File: src/rtl/demod_frame_ctrl.sv
// Frame controller for the pulse-interval demodulator: preamble hunt, payload assembly,
// inter-bit timeout and valid/ready hand-off. Optional even-parity check: DEMOD_PARITY_EN.
module demod_frame_ctrl #(
   parameter int unsigned                PREAMBLE_LEN   = 8,
   parameter logic [PREAMBLE_LEN-1:0]    PREAMBLE       = PREAMBLE_LEN'(8'hAB),
   parameter int unsigned                PAYLOAD_BITS   = 16,
   parameter int unsigned                TIMEOUT_CYCLES = 60000
) (
   input  logic                    clock,
   input  logic                    reset,
   input  logic                    start,
   input  logic                    stop,
   input  logic [9:0]              cfg_threshold,
   input  logic                    bit_valid,
   input  logic                    bit_value,
   output logic                    demod_en,
   output logic [9:0]              demod_threshold,
   output logic [PAYLOAD_BITS-1:0] frame_data,
   output logic                    frame_valid,
   input  logic                    frame_ready,
   output logic                    frame_err,
   output logic                    timeout_pulse,
   output logic                    overrun,
   output logic                    busy
);

   localparam int unsigned THR_W = 10;
   localparam int unsigned CNT_W = 6;
   localparam int unsigned TMO_W = 20;
`ifdef DEMOD_PARITY_EN
   localparam int unsigned FRAME_LEN = PAYLOAD_BITS + 1;
`else
   localparam int unsigned FRAME_LEN = PAYLOAD_BITS;
`endif

   typedef enum logic [1:0] {IDLE, HUNT, PAYLOAD, HOLD} state_t;

   state_t                  state_q, state_d;
   logic [PREAMBLE_LEN-1:0] sr_q, sr_d;
   logic [CNT_W-1:0]        bit_cnt_q, bit_cnt_d;
   logic [TMO_W-1:0]        tmo_cnt_q, tmo_cnt_d;
   logic [THR_W-1:0]        thr_d;
   logic [PAYLOAD_BITS-1:0] data_d;
   logic                    demod_en_d, frame_valid_d, timeout_pulse_d, overrun_d, busy_d;
`ifdef DEMOD_PARITY_EN
   logic                    par_q, par_d;
   logic                    frame_err_d;
`endif

   // Next-state and next-output logic
   always_comb begin
      state_d         = state_q;
      sr_d            = sr_q;
      bit_cnt_d       = bit_cnt_q;
      tmo_cnt_d       = tmo_cnt_q;
      thr_d           = demod_threshold;
      data_d          = frame_data;
      frame_valid_d   = frame_valid;
      timeout_pulse_d = 1'b0;
      overrun_d       = overrun;
`ifdef DEMOD_PARITY_EN
      par_d           = par_q;
      frame_err_d     = frame_err;
`endif

      case (state_q)
         IDLE: begin
            if (start && !stop) begin
               thr_d     = cfg_threshold;
               overrun_d = 1'b0;
               sr_d      = '0;
               state_d   = HUNT;
            end
         end

         HUNT: begin
            if (stop) begin
               state_d = IDLE;
            end else if (bit_valid) begin
               sr_d = PREAMBLE_LEN'({sr_q, bit_value});
               // Match on the updated register so the closing preamble bit is not payload
               if (sr_d == PREAMBLE) begin
                  state_d   = PAYLOAD;
                  bit_cnt_d = '0;
                  tmo_cnt_d = '0;
`ifdef DEMOD_PARITY_EN
                  par_d     = 1'b0;
`endif
               end
            end
         end

         PAYLOAD: begin
            if (stop) begin
               state_d = IDLE;
            end else if (bit_valid) begin
               tmo_cnt_d = '0;
               bit_cnt_d = bit_cnt_q + CNT_W'(1);
`ifdef DEMOD_PARITY_EN
               par_d = par_q ^ bit_value;
               if (bit_cnt_q != CNT_W'(PAYLOAD_BITS)) begin
                  data_d = PAYLOAD_BITS'({frame_data, bit_value});
               end
`else
               data_d = PAYLOAD_BITS'({frame_data, bit_value});
`endif
               if (bit_cnt_d == CNT_W'(FRAME_LEN)) begin
                  state_d       = HOLD;
                  frame_valid_d = 1'b1;
`ifdef DEMOD_PARITY_EN
                  frame_err_d   = par_d;
`endif
               end
            end else begin
               tmo_cnt_d = tmo_cnt_q + TMO_W'(1);
               if (tmo_cnt_d == TMO_W'(TIMEOUT_CYCLES)) begin
                  timeout_pulse_d = 1'b1;
                  sr_d            = '0;
                  state_d         = HUNT;
               end
            end
         end

         HOLD: begin
            if (bit_valid) begin
               overrun_d = 1'b1;
            end
            // A simultaneous stop still lets the pending handshake complete
            if (frame_ready) begin
               frame_valid_d = 1'b0;
               sr_d          = '0;
               state_d       = stop ? IDLE : HUNT;
            end else if (stop) begin
               frame_valid_d = 1'b0;
               state_d       = IDLE;
            end
         end

         default: begin
            state_d = IDLE;
         end
      endcase

      demod_en_d = (state_d != IDLE);
      busy_d     = (state_d != IDLE);
   end

   // State and output registers
   always_ff @(posedge clock or negedge reset) begin
      if (!reset) begin
         state_q         <= IDLE;
         sr_q            <= '0;
         bit_cnt_q       <= '0;
         tmo_cnt_q       <= '0;
         demod_en        <= 1'b0;
         demod_threshold <= '0;
         frame_data      <= '0;
         frame_valid     <= 1'b0;
         timeout_pulse   <= 1'b0;
         overrun         <= 1'b0;
         busy            <= 1'b0;
`ifdef DEMOD_PARITY_EN
         par_q           <= 1'b0;
         frame_err       <= 1'b0;
`endif
      end else begin
         state_q         <= state_d;
         sr_q            <= sr_d;
         bit_cnt_q       <= bit_cnt_d;
         tmo_cnt_q       <= tmo_cnt_d;
         demod_en        <= demod_en_d;
         demod_threshold <= thr_d;
         frame_data      <= data_d;
         frame_valid     <= frame_valid_d;
         timeout_pulse   <= timeout_pulse_d;
         overrun         <= overrun_d;
         busy            <= busy_d;
`ifdef DEMOD_PARITY_EN
         par_q           <= par_d;
         frame_err       <= frame_err_d;
`endif
      end
   end

`ifndef DEMOD_PARITY_EN
   assign frame_err = 1'b0;
`endif

endmodule

File: config.mk
export PLATFORM = ihp-sg13g2
export DESIGN_NAME = demod_frame_ctrl
export DESIGN_NICKNAME = d
export VERILOG_FILES = /design/src/rtl/demod_frame_ctrl.sv
export SDC_FILE = /design/constraint.sdc
export NUM_CORES = 1
export LEC_CHECK = 0
export ABC_AREA = 1
export BUFFER_PORTS_ARGS = -buffer_cell sg13g2_buf_4
export CORE_ASPECT_RATIO = 1.1
export CORE_MARGIN = 22
export CORE_UTILIZATION = 45
export DETAILED_ROUTE_END_ITERATION = 8
export GPL_ROUTABILITY_DRIVEN = 0
export GPL_TIMING_DRIVEN = 1
export PLACE_DENSITY = 0.7
export SLEW_MARGIN = 5
export SYNTH_ARGS = -nofsm -noshare
export SYNTH_HDL_FRONTEND = slang
export SYNTH_SLANG_ARGS = --single-unit
File: constraint.sdc
create_clock -name clock -period 1.85 [get_ports clock]
set_input_delay 0.0925 -clock clock [delete_from_list [all_inputs] [get_ports clock]]
set_output_delay 0.0925 -clock clock [all_outputs]
set_load 0.03 [all_outputs]
==> results of run 1 <==
cells by family (layout without fill, tap and decap cells):
family / Yosys count / in the layout / share of synthesized area
and+or+nand+nor: 154 / 154 / 0.231
DFF: 65 / 65 / 0.578
muxes: 21 / 21 / 0.0692
xor gates and xnor gates: 3 / 3 / 0.00791
AOI/OAI and AO/OA: 36 / 36 / 0.0606
other: 1 / 1 / 0.00132
buffers and inverters: 50 / 177 / 0.0517
how the worst min path moves through the flow:
stage	slack, ps	endpoint	startpoint
2_1_floorplan	190	bit_cnt_q[0]	reset
3_5_place_dp	280	sr_q[5]	sr_q[5]
3_3_place_gp	280	tmo_cnt_q[14]	tmo_cnt_q[14]
4_1_cts	8	overrun	bit_valid
6_report	20	overrun	bit_valid
5_1_grt	2	overrun	bit_valid
final cells by class:
class,instances,area (µm²),share of cell area
repair buffers,102,1230,0.171
multi-input cells,214,2070,0.288
tie cells,1,7.26,0.00101
inverters,43,234,0.0325
clock inverters,15,81.6,0.0113
clock buffers,17,392,0.0544
flip-flops and latches,65,3190,0.442
flip-flops by register name, summed over array words and instances, names as in the netlist:
name and count:
state_q 2, overrun 1, bit_cnt_q 6, demod_threshold 10, frame_data 16, timeout_pulse 1, tmo_cnt_q 20, frame_valid 1
sr_q 7, busy 1
cell usage after synthesis (4+ instances only):
cell type / n / area share
dfrbpq_1: 65 / 0.58
nand2_1: 51 / 0.067
nor2_1: 46 / 0.061
inv_1: 43 / 0.043
mux2_1: 21 / 0.069
a21oi_1: 18 / 0.030
nand3_1: 18 / 0.030
o21ai_1: 16 / 0.026
nor3_1: 13 / 0.021
buf_1: 7 / 0.0092
nor2b_1: 7 / 0.012
nand2_2: 4 / 0.0079
nand2b_1: 4 / 0.0066
nor4_1: 4 / 0.0079
metrics by stage:
step	setup WS [ps]	instances	hold WS, ps
after floorplan	124	330	190
after detailed placement	45.2	397	281
final	24.5	457	16.0
after global routing	-141	457	2.09
after CTS	36.0	442	8.37
after global placement	134	397	276
where the power goes:
group          switching, mW  internal [mW]
logic                  0.172          0.158
clock network          0.417          0.675
registers             0.0447           2.02
total                  0.634           2.86
metal layers:
metal   vias to the layer above  track usage  share of wire
Metal5                        -            0              0
Metal4                        0            0          0.020
Metal3                       47       0.0882           0.43
Metal2                     1065        0.150           0.55
Metal1                     1368            -              -
worst max-delay path, stage by stage (launching register included):
cell and delay (ps):
dfrbpq_2 180, nand3_1 100, nor2_2 110, nand4_1 170, nor3_2 130, nand3_1 140
nor3_2 170, nand3_1 190, nand2b_1 90, nand2_2 60, nand2_2 50, nand2_2 90
nand2_2 110, nand2_1 60, nand2_1 40
what timing repair did:
item / CTS / global route
setup buffers: 0 / 15
endpoints found under the hold margin: 13 / 0
hold buffers: 13 / 0
setup endpoints to repair: 0 / 8
resized for setup: 0 / 14
==> flow_summary.ini, run 1 <==
[critical_path]
worstPathMaxFanout = 7
reg2reg_from = tmo_cnt_q[3]
startpoint_type = flip-flop
crit_end = sr_q[4]
critPathLaunch = tmo_cnt_q[3]
arrival_ps = 2040
r2r_slack_ps = 20
r2r-end = sr_q[4]
critPathKind = reg2reg
r2r_cells = 14
endpoint_kind = flip-flop
critPathRequiredTime_ps = 2060

[sta]
period_share = 0.987
fin_crit_ps = 1830
drv_fanout = 1
slew_headroom = 0.851
rsz0062_at_grt = yes
setup_viol = 0
hold_viol_final = 0
slew_viol_final = 0
clock_skew_ps = 6.22
worstMarginPinSlew_ps = 374
fmax_mhz = 548
fin_tns_setup_ps = 0

[final_layout]
area_growth_syn_to_layout_pct = 30.9
postLayoutCoreUtil = 0.605
diodes = 0
layout_commonest_cell = dfrbpq_1
fillers = 614
drive_above_1_share = 0.199
mostFrequentLayoutCells = 63 x dfrbpq_1, 58 x inv_1, 49 x buf_4
nets = 461
fin_area_um2 = 7210

[detailed_routing]
num_vias = 2480
drtIter0Drc = 144
drt-vias-per-instance = 5.43
drt-metal2-wl_um = 5360
post-route-drc-count = 0
routedWlPerCell_um = 21.3
postRouteAntennaNets = 0
route.metal4.wl_um = 194
wl_um = 9750
wl_metal3_um = 4200
drt-pass1-iter-count = 4

[grt]
grt_max_degree = 17
grt_pass1_wl_um = 15500
grt_pass1_vias = 2492
antenna_found_initial = 0
grt.total_usage = 0.0579
grt_overflow = 0

[die]
fp.dieW_um = 149
core_um2 = 11900
core.rowCount = 30
io_pins = 49
tap_cells = 0
die-area_um2 = 23900
die_height_um = 160
initial_core_util = 0.462

[clock_network]
path_clk_slew_ps = 30
numClockSinks = 65
cts_buffer_depth = 2
cts_inserted_buffers = 17
htree_levels = 4
clock_latency_ps = 330
cts_root_buf = buf_4
cts_tree = done

[placed_design]
dpl_cell_area_um2 = 6360
dp_hpwl_um = 7210
numPortBuffers = 47

[power]
power.density_nw_per_um2 = 484
vdd_drop_max_mv = 4.45
p_leak_nw = 346
power_mw = 3.49

[synthesis]
synthesis.nets = 347
ys.flop_type = dfrbpq_1
ys_ff_latch = 65
syn_avg_cell_area_um2 = 16.7
synthCells = 330
ys_warn_count = 1
synthDistinctLibCells = 24
seq_area_frac_synth = 0.578
syn-cell-area_um2 = 5510

[flow_run]
drv_cap = 0

[outcome]
status = finished with violations
violations = max-fanout violations

[hold_path]
hold_path.class = in2reg
worstHoldPathCells = 3
Note: power is estimated with default switching activity, not from simulation.
==> run 2: changes to the inputs <==
--- a/config.mk
+++ b/config.mk
@@ -13,7 +13,7 @@
 export DETAILED_ROUTE_END_ITERATION = 8
 export GPL_ROUTABILITY_DRIVEN = 0
 export GPL_TIMING_DRIVEN = 1
-export PLACE_DENSITY = 0.7
+export PLACE_DENSITY = 0.67
 export SLEW_MARGIN = 5
 export SYNTH_ARGS = -nofsm -noshare
 export SYNTH_HDL_FRONTEND = slang
==> constraint.sdc (replaced) <==
create_clock -name clock -period 2.35 [get_ports clock]
set_input_delay 0.1175 -clock clock [delete_from_list [all_inputs] [get_ports clock]]
set_output_delay 0.1175 -clock clock [all_outputs]
set_load 0.03 [all_outputs]
==> run 2 against run 1 <==
Compared with the run above: the run still ends with max-fanout violations unresolved; largest cell class unchanged; global-route usage fell by 0.084 points; critical endpoint unchanged; worst setup slack better by 290 ps; hold slack improved by 6.0 ps; critical path type unchanged; critical path depth shrank 1; clock power shrank 21%; fmax fell by 10%; core utilization decreased by 2.1 points.
==> flow_summary.ini, run 2 (synthesis gave the netlist of run 1 again) <==
[outcome]
status = finished with violations
violations = max-fanout violations

[placed_design]
dpl_cell_area_um2 = 6290
dp_hpwl_um = 7080
dp_cells = 391
dp_slack_ps = 318
numPortBuffers = 47

[grt]
grt_pass1_wl_um = 15200
grt.total_usage = 0.0571
metal3_usage = 0.0930
grt_max_degree = 17
grt-busiest-layer = Metal2
grt_pass1_vias = 2503
grt_overflow = 0
use_metal4 = 0
antenna_found_initial = 0
grt_use_metal2 = 0.140

[detailed_routing]
drtIter0Drc = 139
wl_metal3_um = 4240
drt-vias-per-instance = 5.46
drt-metal2-wl_um = 5080
wl_um = 9350
drt-pass1-iter-count = 4
post-route-drc-count = 0
route.metal4.wl_um = 34
routedWlPerCell_um = 21.5
num_vias = 2373
postRouteAntennaNets = 0

[sta]
fin_crit_ps = 2040
rsz0062_at_grt = no
worstMarginPinSlew_ps = 356
drv_fanout = 1
hold_viol_final = 0
setup_slack_ps = 310
slew_viol_final = 0
slew_headroom = 0.858
clock_skew_ps = 4.57
fin_tns_setup_ps = 0
fmax_mhz = 490
setup_viol = 0
period_share = 0.868

[final_layout]
final_cell_count_no_fill = 435
diodes = 0
area_growth_syn_to_layout_pct = 26.4
drive_above_1_share = 0.166
regMostFlops = tmo_cnt_q
fin_area_um2 = 6960
postLayoutCoreUtil = 0.584
largest_reg_flops = 20
reg.largest.list = tmo_cnt_q (20), frame_data (16), demod_threshold (10)
layout_commonest_cell = dfrbpq_1
regArea_um2 = 3180
multi_input_area_um2 = 2030
fillers = 621
mostFrequentLayoutCells = 65 x dfrbpq_1, 58 x inv_1, 51 x nand2_1
nets = 439

[power]
vdd_drop_max_mv = 4.32
power.density_nw_per_um2 = 393
p_leak_nw = 358

[die]
io_pins = 49
tap_cells = 0
fp.dieW_um = 149
initial_core_util = 0.462
core.rowCount = 30
die_height_um = 160
core_um2 = 11900
die-area_um2 = 23900

[clock_network]
post-cts-setup-buffers = 0
numClockSinks = 65
cts_tree = done
htree_levels = 4
cts_buffer_depth = 2
path_clk_slew_ps = 30
cts_root_buf = buf_4
clock_latency_ps = 330
cts_inserted_buffers = 17

[critical_path]
r2r_cells = 13
reg2reg_from = tmo_cnt_q[3]
startpoint_type = flip-flop
worstPathMaxFanout = 8
critPathRequiredTime_ps = 2560
endpoint_kind = flip-flop
r2r-end = sr_q[4]
arrival_ps = 2250
r2r_slack_ps = 310
critPathKind = reg2reg

[hold_path]
hold_end = overrun
hold_path.class = in2reg
worstHoldPathCells = 3
min_from = bit_valid

[flow_run]
drv_cap = 0
[run 2: changes by cell type in the layout (fill, tap and decap cells not counted), sizes merged]
cell / change
buf: -21
dlygate4sd3: -1
[run 2: cell type report]
cell class	count	area share
Timing Repair Buffer	80	0.148
Clock inverter	15	0.0117
Clock buffer	17	0.0563
Multi-Input combinational cell	214	0.292
Sequential cell	65	0.458
Tie cell	1	0.00104
Inverter	43	0.0336
[run 2: worst max-delay path by stage]
stage	startpoint	to	slack, ps	depth (start not counted)
after global placement	tmo_cnt_q[3]	sr_q[3]	420	13
after detailed placement	tmo_cnt_q[3]	sr_q[1]	320	13
after CTS	tmo_cnt_q[3]	sr_q[4]	320	13
final	tmo_cnt_q[3]	sr_q[4]	310	13
after floorplan	tmo_cnt_q[3]	sr_q[0]	620	13
after global routing	tmo_cnt_q[5]	sr_q[6]	40	14
[run 2: repair_timing]
| action | 4_1_cts | 5_1_grt |
|---|---|---|
| resized for setup | 0 | 0 |
| hold buffers | 12 | 0 |
| hold endpoints to repair | 15 | 0 |
[run 2: per-stage QoR]
step / power, mW / hold WS [ps]
5_1_grt: 2.83 / 6.60
2_1_floorplan: 1.76 / 215
3_5_place_dp: 1.88 / 277
3_3_place_gp: 1.88 / 271
4_1_cts: 2.76 / 7.76
6_report: 2.73 / 22.0
[run 2: per-layer routing]
layer	part of all wire	up-vias
Metal2	0.54	1030
Metal3	0.45	12
Metal1	-	1331
Metal5	0	-
Metal4	0.0036	0
[run 2: report_power, final]
part | switching [mW] | internal [mW]
Clock | 0.324 | 0.531
Combinational | 0.132 | 0.120
Sequential | 0.0337 | 1.59
[run 2: worst max-delay path: stages, from the launching register on]
cell,delay [ps]
dfrbpq_1,190
nand3_1,100
nor2_2,130
nand4_1,220
nor3_2,170
nand3_1,240
nor3_2,160
nand3_1,170
a21oi_1,130
nand2_2,90
nand2_2,90
nand2_2,120
nand2_1,60
nand2_1,50
==> run 3: changes to the inputs <==
--- a/config.mk
+++ b/config.mk
@@ -5,7 +5,6 @@
 export SDC_FILE = /design/constraint.sdc
 export NUM_CORES = 1
 export LEC_CHECK = 0
-export ABC_AREA = 1
 export BUFFER_PORTS_ARGS = -buffer_cell sg13g2_buf_4
 export CORE_ASPECT_RATIO = 1.1
 export CORE_MARGIN = 22
@@ -13,6 +12,7 @@
 export DETAILED_ROUTE_END_ITERATION = 8
 export GPL_ROUTABILITY_DRIVEN = 0
 export GPL_TIMING_DRIVEN = 1
+export HOLD_SLACK_MARGIN = 0.08
 export PLACE_DENSITY = 0.67
 export SLEW_MARGIN = 5
 export SYNTH_ARGS = -nofsm -noshare
==> run 3 against run 2 <==
Compared with the run above: worst setup slack better by 400 ps; largest cell class unchanged; critical path depth decreased by 4; register-to-register slack better by 420 ps; critical endpoint is now tmo_cnt_q[5]; sequential share of layout area is 1.0 points lower; final cell count down 6.4%; the flow still finishes with violations (max-fanout violations); non-clock buffer count is 6 higher; area after synthesis grew 3.3%.
==> flow_summary.ini, run 3 <==
[synthesis]
syn_avg_cell_area_um2 = 18.6
syn-cell-area_um2 = 5690
yosysTopAreaCell = dfrbpq_1
ys_warn_count = 1
synthTopCellsByCount = 65 x dfrbpq_1, 45 x o21ai_1, 28 x nand2_1, 26 x mux2_1, 22 x a21oi_1
synth-xor-area-share = 0.00766
synthesis.nets = 323
synth.area.top_cells = dfrbpq_1 56%, mux2_1 8.3%, o21ai_1 7.2%
synth.most_common_cell = dfrbpq_1
ys.flop_type = dfrbpq_1
synth_compound_area_frac = 0.125
synth_mux_area_frac = 0.0830
ys_ff_latch = 65
synth-simple-area-share = 0.187
synth_comb_area_leader = simple AND/OR/NAND/NOR gates
synthCells = 306
seq_area_frac_synth = 0.560
synthDistinctLibCells = 34
netlist.area_leader.share = 0.560

[placed_design]
numPortBuffers = 47
dp_hpwl_um = 7580
dp_slack_ps = 739

[sta]
hold_viol_final = 0
fin_tns_setup_ps = 0
slew_viol_final = 0
worstMarginPinSlew_ps = 586
drv_fanout = 1
rsz0062_at_grt = no
setup_slack_ps = 712
period_share = 0.697
setup_viol = 0
fin_crit_ps = 1640
fin_hold_ws_ps = 181
slew_headroom = 0.766
fmax_mhz = 611
clock_skew_ps = 5.98

[outcome]
violations = max-fanout violations
status = finished with violations

[clock_network]
numClockSinks = 65
cts_root_buf = buf_4
path_clk_slew_ps = 30
htree_levels = 4
post-cts-setup-buffers = 0
clock_latency_ps = 330
cts_tree = done
cts_buffer_depth = 2
cts_inserted_buffers = 17

[hold_path]
worstHoldPathCells = 3
hold_end = demod_threshold[0]
hold_path.class = in2reg
min_from = start

[detailed_routing]
routedWlPerCell_um = 25.4
num_vias = 2501
wl_um = 10300
drtIter0Drc = 131
drt-pass1-iter-count = 5
postRouteAntennaNets = 0
drt-vias-per-instance = 6.14
post-route-drc-count = 0

[power]
power.density_nw_per_um2 = 367
p_leak_nw = 389
power_mw = 2.61
vdd_drop_max_mv = 2.85

[die]
core_um2 = 12500
initial_core_util = 0.453
die-area_um2 = 24500
core.rowCount = 31
tap_cells = 0
die_height_um = 162
fp.dieW_um = 151
io_pins = 49

[critical_path]
endpoint_kind = flip-flop
r2r_cells = 5
cpMaxStageDelayCell = nor4_1
cp_slowest_stage_delay_ps = 370
critPathRequiredTime_ps = 2550
startpoint_type = input pin
worstPathMaxFanout = 8
critPathKind = in2reg
r2r-end = frame_data[4]
reg2reg_from = state_q[1]
path_buf_inv = 5
arrival_ps = 1840
crit_chain = dlygate4sd3_1 > buf_4 > inv_1 > nor4_1 > a21oi_1 > buf_1 > buf_1 > or3_1 > a21oi_1
cp_top_family = buffers and inverters
r2r_slack_ps = 730

[final_layout]
regMostFlops = tmo_cnt_q
reg.largest.list = tmo_cnt_q (20), frame_data (16), demod_threshold (10)
area_growth_syn_to_layout_pct = 25.2
nets = 411
drive_above_1_share = 0.172
fillers = 659
mostFrequentLayoutCells = 65 x dfrbpq_1, 48 x buf_4, 45 x o21ai_1
layout_commonest_cell = dfrbpq_1
diodes = 0
largest_reg_flops = 20

[grt]
antenna_found_initial = 0
grt_max_degree = 17
grt_pass1_wl_um = 16400
grt_pass1_vias = 2622
grt_overflow = 0
grt.total_usage = 0.0601

[flow_run]
drv_cap = 0
run 3: changes by cell type after synthesis, sizes merged, moves of 5 or more:
cell,previous run,this run
buf,7,17
or3,0,8
nor2b,7,2
nand2,55,28
o21ai,16,45
nor3,15,6
and4,0,7
nor2,47,15
mux2,21,26
inv,43,10
run 3: what timing repair did:
item                       CTS  global route
hold buffers                16             0
setup endpoints to repair    0             0
resized for setup            0             0
hold endpoints to repair    21             0
run 3: cell families (layout without fill, tap and decap cells):
group | Yosys count | in the layout
AOI/OAI and AO/OA | 75 | 75
xor gates and xnor gates | 3 | 3
DFF | 65 | 65
other | 1 | 1
buffers and inverters | 27 | 128
and+or+nand+nor | 109 | 109
muxes | 26 | 26
run 3: per-layer routing:
| layer | up-vias | global-route usage | routed length [µm] |
|---|---|---|---|
| Metal2 | 1139 | 0.155 | 5680 |
| Metal1 | 1342 | - | - |
| Metal4 | 0 | 0.000940 | 108 |
| Metal5 | - | 0 | 0 |
| Metal3 | 20 | 0.0911 | 4550 |
run 3: through the flow:
stage                util  cells  cell area, µm²
finish              0.568    407            7120
global route        0.568    407            7120
CTS                 0.568    407            7120
detailed placement  0.509    359            6380
global placement    0.509    359            6380
floorplan               -    306            5690
run 3: worst min-delay path: cells and delay by family:
kind	cells	cell delay (ps)
buf+inv	1	60
mux	1	160
simple gates	1	140
run 3: cell type report:
type,instances,area (µm²),area share
Clock buffer,17,392,0.0550
Clock inverter,15,81.6,0.0115
Inverter,10,54.4,0.00765
Sequential cell,65,3180,0.447
Timing Repair Buffer,86,1110,0.156
Tie cell,1,7.26,0.00102
Multi-Input combinational cell,213,2290,0.322
run 3: worst max-delay path by stage:
| stage | startpoint | endpoint | slack (ps) | cells past startpoint |
|---|---|---|---|---|
| after global placement | bit_valid | tmo_cnt_q[5] | 800 | 8 |
| final | bit_valid | tmo_cnt_q[5] | 710 | 9 |
| after floorplan | tmo_cnt_q[2] | sr_q[0] | 1130 | 6 |
| after CTS | bit_valid | tmo_cnt_q[5] | 720 | 9 |
| after global routing | state_q[1] | frame_data[6] | 580 | 5 |
| after detailed placement | state_q[1] | frame_data[5] | 740 | 5 |
run 3: power by group:
part | total (mW) | switching, mW | internal [mW]
clock | 0.862 | 0.330 | 0.532
sequential | 1.57 | 0.0235 | 1.55
combinational | 0.178 | 0.0889 | 0.0886
